### src/rtl/mem_port_arbiter_if.sv
// Signal bundle for mem_port_arbiter: the IF requester, the MEM requester,
// the external memory bus, the pipeline stall and the error flag.
//
// Handshake semantics (all rising-edge synchronous):
//   - Requester side: if_req / mem_rd / mem_wr act as "valid" and are held,
//     with stable address/data, until the matching one-cycle ack. The ack
//     cycle is the only cycle in which if_rdata / mem_rdata is guaranteed new.
//   - Bus side: bus_req acts as "valid" and bus_ready as "ready"; a transfer
//     completes on an edge where both are 1. bus_* outputs are stable while
//     bus_req=1 and bus_ready=0. bus_ready is ignored while bus_req=0.
interface mem_port_arbiter_if #(
  parameter int ADDR_W = 32,
  parameter int DATA_W = 32,
  parameter int BE_W   = DATA_W / 8
);
  // instruction fetch requester
  logic              if_req;
  logic [ADDR_W-1:0] if_addr;
  logic [DATA_W-1:0] if_rdata;
  logic              if_ack;
  // data access requester
  logic              mem_rd;
  logic              mem_wr;
  logic [ADDR_W-1:0] mem_addr;
  logic [DATA_W-1:0] mem_wdata;
  logic [BE_W-1:0]   mem_be;
  logic [DATA_W-1:0] mem_rdata;
  logic              mem_ack;
  // external memory bus
  logic              bus_req;
  logic              bus_we;
  logic [ADDR_W-1:0] bus_addr;
  logic [DATA_W-1:0] bus_wdata;
  logic [BE_W-1:0]   bus_be;
  logic [DATA_W-1:0] bus_rdata;
  logic              bus_ready;
  // pipeline status
  logic              stall;
  logic              err_rdwr;

  // arbiter view
  modport slave (
    input  if_req, if_addr, mem_rd, mem_wr, mem_addr, mem_wdata, mem_be,
    input  bus_rdata, bus_ready,
    output if_rdata, if_ack, mem_rdata, mem_ack,
    output bus_req, bus_we, bus_addr, bus_wdata, bus_be,
    output stall, err_rdwr
  );

  // pipeline + memory view
  modport master (
    output if_req, if_addr, mem_rd, mem_wr, mem_addr, mem_wdata, mem_be,
    output bus_rdata, bus_ready,
    input  if_rdata, if_ack, mem_rdata, mem_ack,
    input  bus_req, bus_we, bus_addr, bus_wdata, bus_be,
    input  stall, err_rdwr
  );
endinterface

### src/rtl/mem_port_arbiter.sv
// mem_port_arbiter: shares one external memory port between instruction
// fetch and data access. One bus transaction at a time, arbitrary bus wait
// states, one-cycle ack with registered read data, combinational stall.
// Optional macro MEM_ARB_ROUND_ROBIN_EN: alternate grants on ties instead
// of fixed data-first priority.
// dbg_state exposes the FSM state (0 IDLE, 1 BUS_D, 2 BUS_I, 3 DONE).
module mem_port_arbiter #(
  parameter int ADDR_W = 32,
  parameter int DATA_W = 32,
  parameter int BE_W   = DATA_W / 8
) (
  input  logic               clk,
  input  logic               rst,
  mem_port_arbiter_if.slave  port,
  output logic [1:0]         dbg_state
);

  typedef enum logic [1:0] {
    IDLE  = 2'd0,
    BUS_D = 2'd1,
    BUS_I = 2'd2,
    DONE  = 2'd3
  } state_t;

  state_t state;
  state_t state_nxt;

  logic              bus_req_q;
  logic              bus_we_q;
  logic [ADDR_W-1:0] bus_addr_q;
  logic [DATA_W-1:0] bus_wdata_q;
  logic [BE_W-1:0]   bus_be_q;
  logic [DATA_W-1:0] if_rdata_q;
  logic [DATA_W-1:0] mem_rdata_q;
  logic              if_ack_q;
  logic              mem_ack_q;
  logic              err_rdwr_q;

  logic data_pend;
  logic grant_d;
  logic grant_i;
  logic bus_done;

  assign data_pend = port.mem_rd | port.mem_wr;
  // bus_ready only counts while a transfer is actually on the bus
  assign bus_done  = bus_req_q & port.bus_ready;

`ifdef MEM_ARB_ROUND_ROBIN_EN
  // last_d = 1 when data was the most recent grant; reset says "data", so
  // fetch wins the first tie.
  logic last_d;

  assign grant_d = data_pend & (~port.if_req | ~last_d);

  // remember who was served last on every grant
  always_ff @(posedge clk or posedge rst) begin
    if (rst) begin
      last_d <= 1'b1;
    end else if ((state == IDLE) && (data_pend || port.if_req)) begin
      last_d <= grant_d;
    end
  end
`else
  // data access always wins a tie
  assign grant_d = data_pend;
`endif

  assign grant_i = port.if_req & ~grant_d;

  // state register
  always_ff @(posedge clk or posedge rst) begin
    if (rst) begin
      state <= IDLE;
    end else begin
      state <= state_nxt;
    end
  end

  // next state: grant only from IDLE, hold until the bus completes, one ack cycle
  always_comb begin
    state_nxt = state;
    case (state)
      IDLE: begin
        if (grant_d) begin
          state_nxt = BUS_D;
        end else if (grant_i) begin
          state_nxt = BUS_I;
        end
      end
      BUS_D, BUS_I: begin
        if (bus_done) begin
          state_nxt = DONE;
        end
      end
      DONE:    state_nxt = IDLE;
      default: state_nxt = IDLE;
    endcase
  end

  // bus registers, read-data capture and one-cycle ack pulses
  always_ff @(posedge clk or posedge rst) begin
    if (rst) begin
      bus_req_q   <= 1'b0;
      bus_we_q    <= 1'b0;
      bus_addr_q  <= '0;
      bus_wdata_q <= '0;
      bus_be_q    <= '0;
      if_rdata_q  <= '0;
      mem_rdata_q <= '0;
      if_ack_q    <= 1'b0;
      mem_ack_q   <= 1'b0;
    end else begin
      if_ack_q  <= 1'b0;
      mem_ack_q <= 1'b0;
      case (state)
        IDLE: begin
          if (grant_d) begin
            // simultaneous rd+wr is resolved as a write
            bus_req_q   <= 1'b1;
            bus_we_q    <= port.mem_wr;
            bus_addr_q  <= port.mem_addr;
            bus_wdata_q <= port.mem_wdata;
            bus_be_q    <= port.mem_wr ? port.mem_be : '1;
          end else if (grant_i) begin
            bus_req_q  <= 1'b1;
            bus_we_q   <= 1'b0;
            bus_addr_q <= port.if_addr;
            bus_be_q   <= '1;
          end
        end
        BUS_D: begin
          if (bus_done) begin
            bus_req_q <= 1'b0;
            mem_ack_q <= 1'b1;
            if (!bus_we_q) begin
              mem_rdata_q <= port.bus_rdata;
            end
          end
        end
        BUS_I: begin
          if (bus_done) begin
            bus_req_q  <= 1'b0;
            if_ack_q   <= 1'b1;
            if_rdata_q <= port.bus_rdata;
          end
        end
        default: ;
      endcase
    end
  end

  // sticky decode error: read and write requested together
  always_ff @(posedge clk or posedge rst) begin
    if (rst) begin
      err_rdwr_q <= 1'b0;
    end else if (port.mem_rd && port.mem_wr) begin
      err_rdwr_q <= 1'b1;
    end
  end

  assign port.bus_req   = bus_req_q;
  assign port.bus_we    = bus_we_q;
  assign port.bus_addr  = bus_addr_q;
  assign port.bus_wdata = bus_wdata_q;
  assign port.bus_be    = bus_be_q;
  assign port.if_rdata  = if_rdata_q;
  assign port.if_ack    = if_ack_q;
  assign port.mem_rdata = mem_rdata_q;
  assign port.mem_ack   = mem_ack_q;
  assign port.err_rdwr  = err_rdwr_q;
  assign port.stall     = (data_pend & ~mem_ack_q) | (port.if_req & ~if_ack_q);
  assign dbg_state      = state;

endmodule

### src/flat_wrapper.sv
// flat-port wrapper written by rule: the top's interface ports become plain ports
module mem_port_arbiter_flat 
#(
  parameter int ADDR_W = 32,
  parameter int DATA_W = 32,
  parameter int BE_W   = DATA_W / 8
)
  (clk, rst, dbg_state, port_if_req, port_if_addr, port_mem_rd, port_mem_wr, port_mem_addr, port_mem_wdata, port_mem_be, port_bus_rdata, port_bus_ready, port_if_rdata, port_if_ack, port_mem_rdata, port_mem_ack, port_bus_req, port_bus_we, port_bus_addr, port_bus_wdata, port_bus_be, port_stall, port_err_rdwr);
  mem_port_arbiter_if #(.ADDR_W(ADDR_W), .DATA_W(DATA_W), .BE_W(BE_W)) port_i ();
  input  logic clk;
  input  logic rst;
  output logic [1:0] dbg_state;
  input wire logic [$bits(port_i.if_req)-1:0] port_if_req;
  input wire logic [$bits(port_i.if_addr)-1:0] port_if_addr;
  input wire logic [$bits(port_i.mem_rd)-1:0] port_mem_rd;
  input wire logic [$bits(port_i.mem_wr)-1:0] port_mem_wr;
  input wire logic [$bits(port_i.mem_addr)-1:0] port_mem_addr;
  input wire logic [$bits(port_i.mem_wdata)-1:0] port_mem_wdata;
  input wire logic [$bits(port_i.mem_be)-1:0] port_mem_be;
  input wire logic [$bits(port_i.bus_rdata)-1:0] port_bus_rdata;
  input wire logic [$bits(port_i.bus_ready)-1:0] port_bus_ready;
  output wire logic [$bits(port_i.if_rdata)-1:0] port_if_rdata;
  output wire logic [$bits(port_i.if_ack)-1:0] port_if_ack;
  output wire logic [$bits(port_i.mem_rdata)-1:0] port_mem_rdata;
  output wire logic [$bits(port_i.mem_ack)-1:0] port_mem_ack;
  output wire logic [$bits(port_i.bus_req)-1:0] port_bus_req;
  output wire logic [$bits(port_i.bus_we)-1:0] port_bus_we;
  output wire logic [$bits(port_i.bus_addr)-1:0] port_bus_addr;
  output wire logic [$bits(port_i.bus_wdata)-1:0] port_bus_wdata;
  output wire logic [$bits(port_i.bus_be)-1:0] port_bus_be;
  output wire logic [$bits(port_i.stall)-1:0] port_stall;
  output wire logic [$bits(port_i.err_rdwr)-1:0] port_err_rdwr;
  assign port_i.if_req = port_if_req;
  assign port_i.if_addr = port_if_addr;
  assign port_i.mem_rd = port_mem_rd;
  assign port_i.mem_wr = port_mem_wr;
  assign port_i.mem_addr = port_mem_addr;
  assign port_i.mem_wdata = port_mem_wdata;
  assign port_i.mem_be = port_mem_be;
  assign port_i.bus_rdata = port_bus_rdata;
  assign port_i.bus_ready = port_bus_ready;
  assign port_if_rdata = port_i.if_rdata;
  assign port_if_ack = port_i.if_ack;
  assign port_mem_rdata = port_i.mem_rdata;
  assign port_mem_ack = port_i.mem_ack;
  assign port_bus_req = port_i.bus_req;
  assign port_bus_we = port_i.bus_we;
  assign port_bus_addr = port_i.bus_addr;
  assign port_bus_wdata = port_i.bus_wdata;
  assign port_bus_be = port_i.bus_be;
  assign port_stall = port_i.stall;
  assign port_err_rdwr = port_i.err_rdwr;
  mem_port_arbiter #(.ADDR_W(ADDR_W), .DATA_W(DATA_W), .BE_W(BE_W)) u_core (.clk(clk), .rst(rst), .port(port_i), .dbg_state(dbg_state));
endmodule
### config.mk
export PLATFORM = asap7
export DESIGN_NAME = mem_port_arbiter_flat
export DESIGN_NICKNAME = d
export VERILOG_FILES = /design/src/rtl/mem_port_arbiter_if.sv /design/src/rtl/mem_port_arbiter.sv /design/src/flat_wrapper.sv
export SDC_FILE = /design/constraint.sdc
export NUM_CORES = 1
export LEC_CHECK = 0
export BUFFER_PORTS_ARGS = -buffer_cell BUFx2_ASAP7_75t_R
export CORE_MARGIN = 3
export CORE_UTILIZATION = 30
export CORNER = TC
export DETAILED_ROUTE_END_ITERATION = 16
export PLACE_DENSITY_LB_ADDON = 0.05
export SLEW_MARGIN = 20
export SYNTH_ARGS = -nofsm -noshare
export SYNTH_HDL_FRONTEND = slang
export SYNTH_SLANG_ARGS = --single-unit
### constraint.sdc
# times in ps, capacitances in fF
create_clock -name clk -period 440 [get_ports clk]
set_input_delay 44 -clock clk [delete_from_list [all_inputs] [get_ports clk]]
set_output_delay 44 -clock clk [all_outputs]
set_load 5 [all_outputs]
==> flow_summary_export.csv, run 1 <==
group,metric,value,unit
outcome,status,"finished, final reports clean",
place,place_inst,1189,
die,start_util,30.56,%
pwr,power.density,16020,nW/um^2
routing,avgRoutedWirePerCell,2.353,um
cts,numCtsBuffers,17,
worst_setup_path,r2r_cells,5,
synthesis,synthCells,672,
cts,clk_pin_slew_worst_paths,14,ps
global_route,grt_use_total,6.694,%
worst_hold_path,worstHoldStart,"port_bus_ready",
sta,finalHoldWorstSlack,5.397,ps
cts,cts_tree,"done",
worst_setup_path,end_kind,"flip-flop",
sta,tns,0,ps
sta,hold_violations,0,
sta,fin_crit,301.5,ps
die,ioPinCount,278,
synthesis,syn_area_per_cell,0.1418,um^2
routing,dr.pass1.iters,4,
die,die-area,567.4,um^2
cts,ctsResizeCount,0,
worst_setup_path,crit_start,"u_core.dbg_state[1]",
synthesis,synth_cell_type_count,22,
die,core_area,311.8,um^2
cts,clk_latency,84,ps
synthesis,synth-seq-cells,139,
finish,num_antenna_cells,0,
finish,finalNonFillerCells,1358,
cts,root_buffer,"BUFx4",
finish,syn_to_final_growth,44.96,%
die,row_count,65,
synthesis,syn-cell-area,95.28,um^2
worst_setup_path,rr_startpoint,"u_core.dbg_state[1]",
routing,postRouteAntennaNets,0,
worst_hold_path,hold_path.class,"primary input to flip-flop",
global_route,grt_pass1_vias,7305,
worst_hold_path,hold_depth,4,
finish,layout.nets,1353,
sta,slew_headroom,38.89,%
sta,finalCritPeriodShare,68.53,%
pwr,leakagePower,100.2,nW
place,portBuffers,277,
worst_setup_path,critPathKind,"flip-flop to flip-flop",
sta,setup_viol,0,
place,place_congestion,0.5424,
worst_setup_path,start_kind,"flip-flop",
sta,finalMaxSlewViolations,0,
cts,clock_path_buffers,2,
pwr,ir_drop,3.148,mV
die,die_h,23.82,um
finish,final_cell_mix,"BUFx2 (416), INVx1 (140), DFFASRHQNx1 (139), TIEHIx1 (139), OA21x2 (134)",
finish,final_common_cell,"BUFx2",
sta,worst_pin_slew,195.6,ps
job,maxCapViolations,0,
synthesis,ys_seq_area_share,55.30,%
worst_setup_path,cp_data_required_time,504,ps
place,post-dp-hpwl,2421,um
cts,clock_sinks,139,
finish,drive_gt1_share,53.99,%
routing,vias,7885,
worst_setup_path,path_max_fanout,64,
routing,via_per_inst,5.806,
cts,h-tree-depth,4,
routing,routed_wl,3196,um
global_route,overflow,0,
sta,skew,4.204,ps
sta,timing.fmax,3316,MHz
die,fp.dieW,23.82,um
synthesis,synth_warnings,1,
global_route,grt_pass1_wl,4577,um
global_route,grt_max_degree,68,
worst_setup_path,arrival,365,ps
routing,drt_iter0_drc,145,
sta,rsz0062_at_grt,"no",
routing,drcViolationCount,0,
## worst max-delay path, cell delays in order, from the launching register on
cell and delay [ps]:
DFFASRHQNx1 74, INVx2 19, OR5x1 55, BUFx6f 38
NAND2x1 31, OA21x2 26
## cell type report
cell class / instances / area [um^2]
flip-flops and latches: 139 / 52.69
tie cells: 139 / 6.080
clock inverters: 8 / 0.6853
well taps: 130 / 3.791
clock buffers: 24 / 4.447
repair buffers: 427 / 31.43
inverters: 143 / 6.328
multi-input cells: 348 / 32.66
fillers: 1788 / 173.7
## Yosys cell counts
library cell | number | area (um^2)
INVx2 | 2 | 0.1166
BUFx3 | 6 | 0.5249
NOR2x1 | 1 | 0.08748
OAI21x1 | 1 | 0.1166
AO22x1 | 1 | 0.1312
NAND2x1 | 35 | 3.062
OR2x2 | 65 | 5.686
TIEHIx1 | 1 | 0.04374
OR3x1 | 37 | 3.237
XOR2x2 | 1 | 0.1604
AO21x1 | 68 | 5.949
INVx1 | 141 | 6.167
AND4x1 | 1 | 0.1021
OR5x1 | 1 | 0.1166
AOI22x1 | 1 | 0.1458
BUFx6f | 6 | 0.8748
BUFx4f | 2 | 0.2333
DFFASRHQNx1 | 139 | 52.69
BUFx2 | 27 | 1.968
AND2x2 | 1 | 0.08748
OA21x2 | 134 | 13.68
OR4x1 | 1 | 0.1021
## cells by family after synthesis
kind of cell	count (synthesis)	share of synthesized area [%]
compound gates	205	21.01
xor+xnor	1	0.1683
buf+inv	184	10.37
flops	139	55.30
other cells	1	0.04591
simple gates	142	13.10
## per-stage QoR
step / utilization (%) / cell area, um^2 / setup slack, ps / total power, W
floorplan: - / 101.3 / 20.39 / 0.001545
global placement: 39.45 / 123.0 / 142.5 / 0.001852
detailed placement: 39.45 / 123.0 / 142.9 / 0.001852
CTS: 44.18 / 137.8 / 141.8 / 0.002244
global route: 44.30 / 138.1 / 130.6 / 0.002302
finish: 44.30 / 138.1 / 138.5 / 0.002213
## power breakdown
part           total, W  switching (W)  internal (W)
Sequential     0.000722      0.0000728      0.000649
Clock          0.000368       0.000155      0.000213
Combinational   0.00112       0.000653      0.000470
## worst paths after layout
kind | end | slack [ps]
setup reg to reg | u_core.port.mem_rdata[31] | 138
hold / removal | u_core.port.bus_req | 5
max in group asynchronous | u_core.port.mem_rdata[8] | 278
setup / recovery | u_core.port.mem_rdata[31] | 138
min in group asynchronous | u_core.port.mem_rdata[1] | 22
hold reg to reg | u_core.port.err_rdwr | 69
## routing by layer
| metal | routed length, um | vias to the layer above | global-route usage (%) |
|---|---|---|---|
| M6 | 0 | 0 | 0 |
| M1 | - | 3040 | - |
| M4 | 502 | 177 | 5.645 |
| M5 | 251 | 0 | 3.048 |
| M3 | 1283 | 455 | 11.43 |
| M7 | 0 | - | 0 |
| M2 | 1159 | 4213 | 13.22 |
## sequential cells by signal, summed over array words and instances (netlist names), 2 cells and up
register               flops
u_core.port.bus_addr      32
u_core.port.bus_wdata     32
u_core.port.if_rdata      32
u_core.port.mem_rdata     32
u_core.port.bus_be         4
u_core.dbg_state           2
## repair_timing
item	CTS	global route
hold endpoints to repair	133	7
hold buffers	132	5
setup endpoints to repair	0	0
setup buffers	0	0
(Power assumes the default switching activity.)
==> run 2, diff against run 1 <==
Settings changed: ABC_AREA set to 1.
Clock period 440 ps to 280 ps, I/O delays scaled along.
==> run 2 against run 1 <==
- hold slack got worse by 0.82 ps
- worst setup slack worse by 130 ps
- flip-flop and latch count unchanged
- die area increased by 3.8%
- routed wire length decreased by 1.1%
- non-clock buffer count rose by 226
- global-route usage is 0.37 points lower
- sequential share of layout area fell by 5.3 points
- largest power group unchanged
- clock skew up 0.23 ps
- highest routed layer unchanged
- largest cell class unchanged
- synthesized cell count grew 0.30%
==> flow_summary_export.csv, run 2 <==
group,metric,value,unit
sta,worst_pin_slew,109.1,ps
routing,drcViolationCount,0,
die,fp.dieW,24.27,um
synthesis,synthTopCellsByArea,"DFFASRHQNx1 (53%), OAI21x1 (12%), INVx1 (6.3%), NOR2x1 (5.8%), AO21x1 (5.7%)",
synthesis,synth_common_cells,"INVx1 (144), DFFASRHQNx1 (139), OAI21x1 (102), NOR2x1 (66), AO21x1 (65)",
sta,fin_crit,273.6,ps
worst_setup_path,start_kind,"flip-flop",
cts,clock_path_buffers,2,
cts,numCtsBuffers,17,
sta,timing.fmax,3656,MHz
finish,syn_to_final_growth,60.36,%
die,die-area,588.8,um^2
sta,rsz0062_at_grt,"no",
synthesis,synth_top_area_cell,"DFFASRHQNx1",
die,row_count,66,
global_route,grt_pass1_vias,7912,
routing,vias,8727,
sta,finalCritPeriodShare,97.70,%
finish,fin_area,160.5,um^2
finish,layout.nets,1585,
worst_setup_path,end_kind,"flip-flop",
worst_hold_path,hold_path.class,"primary input to flip-flop",
finish,num_antenna_cells,0,
cts,h-tree-depth,4,
sta,setup_viol,0,
sta,finalMaxSlewViolations,0,
routing,dr.pass1.iters,2,
finish,drive_gt1_share,50.07,%
sta,skew,4.438,ps
finish,final_common_cell,"BUFx2",
worst_setup_path,cp_data_required_time,344,ps
sta,hold_violations,0,
synthesis,ys.flop_type,"DFFASRHQNx1",
die,die_h,24.27,um
worst_setup_path,rr_startpoint,"u_core.dbg_state[1]",
pwr,leakagePower,117.5,nW
place,post-dp-hpwl,2480,um
routing,routedLengthm2,1117,um
worst_setup_path,crit_start,"u_core.dbg_state[1]",
outcome,status,"finished, final reports clean",
cts,root_buffer,"BUFx4",
routing,wl_m4,452,um
place,dpl-instance-area,129.8,um^2
global_route,overflow,0,
worst_hold_path,worstHoldStart,"port_bus_rdata[28]",
routing,postRouteAntennaNets,0,
die,core_area,324.3,um^2
place,place_inst,1210,
cts,cts_tree,"done",
synthesis,synth_cell_type_count,24,
die,ioPinCount,278,
finish,final_cell_mix,"BUFx2 (628), INVx1 (143), DFFASRHQNx1 (139), TIEHIx1 (139), OAI21x1 (102)",
synthesis,synth_most_common_cell,"INVx1",
global_route,grt_use_total,6.323,%
die,start_util,30.87,%
global_route,grt_pass1_wl,4566,um
synthesis,syn_area_per_cell,0.1485,um^2
worst_setup_path,critPathKind,"flip-flop to flip-flop",
routing,via_per_inst,5.482,
routing,drt_iter0_drc,138,
place,place_congestion,0.5382,
synthesis,synth_warnings,1,
place,portBuffers,277,
global_route,grt_max_degree,47,
cts,clk_latency,83,ps
synthesis,syn-cell-area,100.1,um^2
synthesis,synthCells,674,
routing,routed_wl,3162,um
worst_setup_path,arrival,338,ps
routing,dr_wl_m3,1280,um
worst_setup_path,path_max_fanout,40,
cts,clock_sinks,139,
pwr,ir_drop,5.140,mV
pwr,p_total,0.003870,W
synthesis,synthArstFlopShare,100.0,%
cts,clk_pin_slew_worst_paths,15,ps
worst_setup_path,rrSetupSlack,6,ps
finish,utilization,49.50,%
routing,avgRoutedWirePerCell,1.986,um
synthesis,ys_seq_area_share,52.64,%
job,maxCapViolations,0,
sta,tns,0,ps
synthesis,synth-seq-cells,139,
finish,finalNonFillerCells,1592,
synthesis,yosys.area.top_type_share,52.64,%
sta,slew_headroom,65.90,%
pwr,power.density,24110,nW/um^2
==> run 2: path summary, 6_finish.rpt <==
kind,end,depth (start not counted)
max in group asynchronous,u_core.port.if_rdata[28],6
hold / removal,u_core.port.if_rdata[28],5
min in group asynchronous,u_core.port.bus_addr[31],5
setup reg to reg,u_core.port.bus_addr[12],7
hold reg to reg,u_core.port.if_rdata[29],1
setup / recovery,u_core.port.bus_addr[12],7
==> run 2: logic make-up (layout without fill, tap and decap cells) <==
group / count (synthesis) / after routing / synth area share (%)
other: 1 / 139 / 0.04370
DFF: 139 / 139 / 52.64
buffers and inverters: 184 / 832 / 10.40
xor gates and xnor gates: 1 / 1 / 0.1602
and+or+nand+nor: 141 / 141 / 14.30
AOI/OAI and AO/OA: 208 / 208 / 22.45
==> run 2: through the flow <==
stage | setup WS [ps] | hold WS (ps)
3_3_place_gp | 24.45 | 48.92
5_1_grt | 0.05071 | 0.2909
6_report | 6.441 | 4.581
3_5_place_dp | 22.61 | 47.53
4_1_cts | 11.51 | -35.81
2_1_floorplan | 22.41 | 32.43
==> run 2: metal layers <==
metal	GRT usage, %	share of wire, %
M7	0	0
M2	12.12	35
M5	3.907	9.9
M3	10.51	40
M4	5.114	14
M6	0	0
==> run 2: cell type report <==
| cell class | count | area, um^2 |
|---|---|---|
| clock inverter | 8 | 0.6998 |
| sequential | 139 | 52.69 |
| clock buffer | 24 | 4.418 |
| inverter | 147 | 6.576 |
| tie | 139 | 6.080 |
| tap | 132 | 3.849 |
| fill | 1874 | 163.8 |
| timing repair buffer | 653 | 49.25 |
| multi-input combinational | 350 | 36.95 |
==> run 2: report_power, final <==
part / total (W) / switching [W] / internal, W / leakage (nW)
registers: 0.00120 / 0.000188 / 0.00102 / 24.7
logic: 0.00209 / 0.00126 / 0.000831 / 85.6
clock network: 0.000576 / 0.000244 / 0.000332 / 7.25
==> run 2: timing repair <==
| action | 4_1_cts | 5_1_grt |
|---|---|---|
| endpoints found under the setup margin | 1 | 9 |
| hold endpoints to repair | 171 | 47 |
| hold buffers | 251 | 98 |
| gates cloned | 0 | 0 |
| setup buffers | 1 | 0 |
| resized for setup | 0 | 1 |
==> run 2: worst max-delay path, stage by stage, from the launching register on <==
cell and delay, ps:
DFFASRHQNx1 54, BUFx3 29, NAND2x2 22, AOI21x1 24
BUFx8 45, NOR2x1 25, AOI21x1 16, BUFx2 21
==> run 3, diff against run 2 <==
Settings changed: CTS_BUF_LIST set to BUFx8_ASAP7_75t_R, PLACE_DENSITY set to 0.56, PLACE_DENSITY_LB_ADDON 0.05 to not set.
==> run 3 against run 2 <==
- sequential power hardly changed
- sequential share of layout area is 2.9 points higher
- hold slack worse by 0.51 ps
- core utilization is 4.0 points lower
- die area stayed put
- non-clock buffer count is 162 lower
- combinational power is 11% lower
- register-to-register slack better by 5 ps
- final cell count is 10% lower
- total power is 7.6% lower
- critical path type unchanged
- critical endpoint is now u_core.port.mem_rdata[5]
- largest cell class unchanged
- highest routed layer unchanged
==> flow_summary_export.csv, run 3 (same netlist as run 2, synthesis figures left out) <==
group,metric,value,unit
global_route,grt_pass1_vias,7670,
global_route,grt_max_degree,70,
finish,final_cell_mix,"BUFx2 (471), INVx1 (145), DFFASRHQNx1 (139), TIEHIx1 (139), OAI21x1 (102)",
cts,numCtsBuffers,17,
worst_setup_path,cp_slowest_cell,"DFFASRHQNx1",
worst_setup_path,path_max_fanout,36,
die,die_h,24.27,um
finish,fin_area,147.7,um^2
job,maxCapViolations,0,
worst_setup_path,critical_path.top_delay_family,"buffers and inverters",
place,post-dp-hpwl,2357,um
outcome,status,"finished, final reports clean",
cts,clk_pin_slew_worst_paths,19,ps
sta,timing.fmax,3724,MHz
global_route,grt_use_total,6.109,%
die,start_util,30.87,%
routing,dr.pass1.iters,2,
worst_setup_path,arrival,324,ps
sta,hold_violations,0,
routing,avgRoutedWirePerCell,2.092,um
routing,vias,7966,
sta,finalCritPeriodShare,95.90,%
pwr,power.density,24220,nW/um^2
finish,layout.nets,1423,
finish,final_common_cell,"BUFx2",
worst_setup_path,start_kind,"flip-flop",
worst_setup_path,critPathKind,"flip-flop to flip-flop",
place,dpl-instance-area,128.7,um^2
sta,slew_headroom,60.96,%
routing,drt_iter0_drc,165,
sta,rsz0062_at_grt,"no",
cts,ctsResizeCount,0,
worst_setup_path,crit_buf_inv,3,
cts,clock_path_buffers,2,
worst_setup_path,cp_data_required_time,336,ps
pwr,ir_drop,10.20,mV
routing,routed_wl,2991,um
sta,fin_crit,268.5,ps
sta,skew,4.898,ps
finish,multi_input_area,36.95,um^2
finish,syn_to_final_growth,47.55,%
global_route,grt_pass1_wl,4406,um
sta,setup_viol,0,
global_route,overflow,0,
worst_setup_path,cp_cell_sequence,"BUFx6f -> INVx6 -> NOR2x2 -> NAND2x2 -> NOR2x2 -> BUFx10 -> NAND2x2 -> OAI21x1",
finish,register_area,52.69,um^2
sta,finalMaxSlewViolations,0,
die,core_area,324.3,um^2
routing,via_per_inst,5.571,
place,portBuffers,277,
finish,fillers,1694,
cts,cts_tree,"done",
die,fp.dieW,24.27,um
cts,clk_latency,64,ps
cts,h-tree-depth,4,
pwr,leakagePower,101.4,nW
sta,worst_pin_slew,124.9,ps
worst_setup_path,critPathMaxStageDelay,68,ps
place,place_congestion,0.5542,
worst_hold_path,hold_path.class,"primary input to flip-flop",
finish,drive_gt1_share,43.68,%
worst_setup_path,end_kind,"flip-flop",
routing,postRouteAntennaNets,0,
routing,drcViolationCount,0,
cts,clock_sinks,139,
die,row_count,66,
die,ioPinCount,278,
die,die-area,588.8,um^2
sta,tns,0,ps
cts,root_buffer,"BUFx8",
finish,num_antenna_cells,0,
run 3: cell types whose count changed in the layout (fill, tap and decap cells not counted), sizes merged:
cell and change:
INV +3, BUF -165
run 3: through the flow:
stage	std cells	power [W]	hold WS, ps	util (%)	setup WS, ps
6_report	1430	0.003577	4.072	45.54	11.47
5_1_grt	1430	0.003734	0.005995	45.54	7.206
3_3_place_gp	1201	0.003056	52.38	39.69	11.32
4_1_cts	1424	0.003618	0.1043	45.37	12.13
2_1_floorplan	812	0.002562	32.43	-	22.41
3_5_place_dp	1201	0.003065	52.18	39.69	9.348
run 3: worst paths after layout:
kind | from | end | slack (ps) | cells past startpoint
min | port_bus_rdata[18] | u_core.port.mem_rdata[18] | 4 | 4
max reg2reg | u_core.dbg_state[1] | u_core.port.mem_rdata[5] | 11 | 8
max in group asynchronous | rst | u_core.port.mem_rdata[23] | 157 | 5
max | u_core.dbg_state[1] | u_core.port.mem_rdata[5] | 11 | 8
min reg2reg | u_core.port.if_rdata[6] | u_core.port.if_rdata[6] | 56 | 1
min in group asynchronous | rst | u_core.port.bus_wdata[20] | 12 | 4
run 3: power breakdown:
part           internal [W]  switching, W
sequential          0.00102      0.000191
clock              0.000268      0.000230
combinational      0.000671       0.00120
total               0.00195       0.00162
run 3: cell type report:
| class | count | share of cell area [%] |
|---|---|---|
| well taps | 132 | 2.606 |
| inverters | 147 | 4.453 |
| flip-flops and latches | 139 | 35.68 |
| multi-input cells | 350 | 25.02 |
| clock buffers | 21 | 2.488 |
| repair buffers | 491 | 25.07 |
| tie cells | 139 | 4.117 |
| clock inverters | 11 | 0.5726 |
run 3: layer usage:
layer	up-vias	global-route usage, %	wire, um
M1	3148	-	-
M2	4192	11.23	973
M3	472	10.89	1253
M4	154	4.846	494
M5	0	3.430	270
M6	0	0	0
M7	-	0	0
run 3: worst register-to-register path: stages, from the launching register on:
cell and delay [ps]:
DFFASRHQNx1 68, BUFx6f 29, INVx6 11, NOR2x2 11, NAND2x2 14, NOR2x2 17
BUFx10 33, NAND2x2 62, OAI21x1 14
run 3: what timing repair did:
action / in CTS / in global routing
hold buffers: 191 / 3
endpoints found under the setup margin: 0 / 37
hold endpoints to repair: 169 / 3
setup buffers: 0 / 3
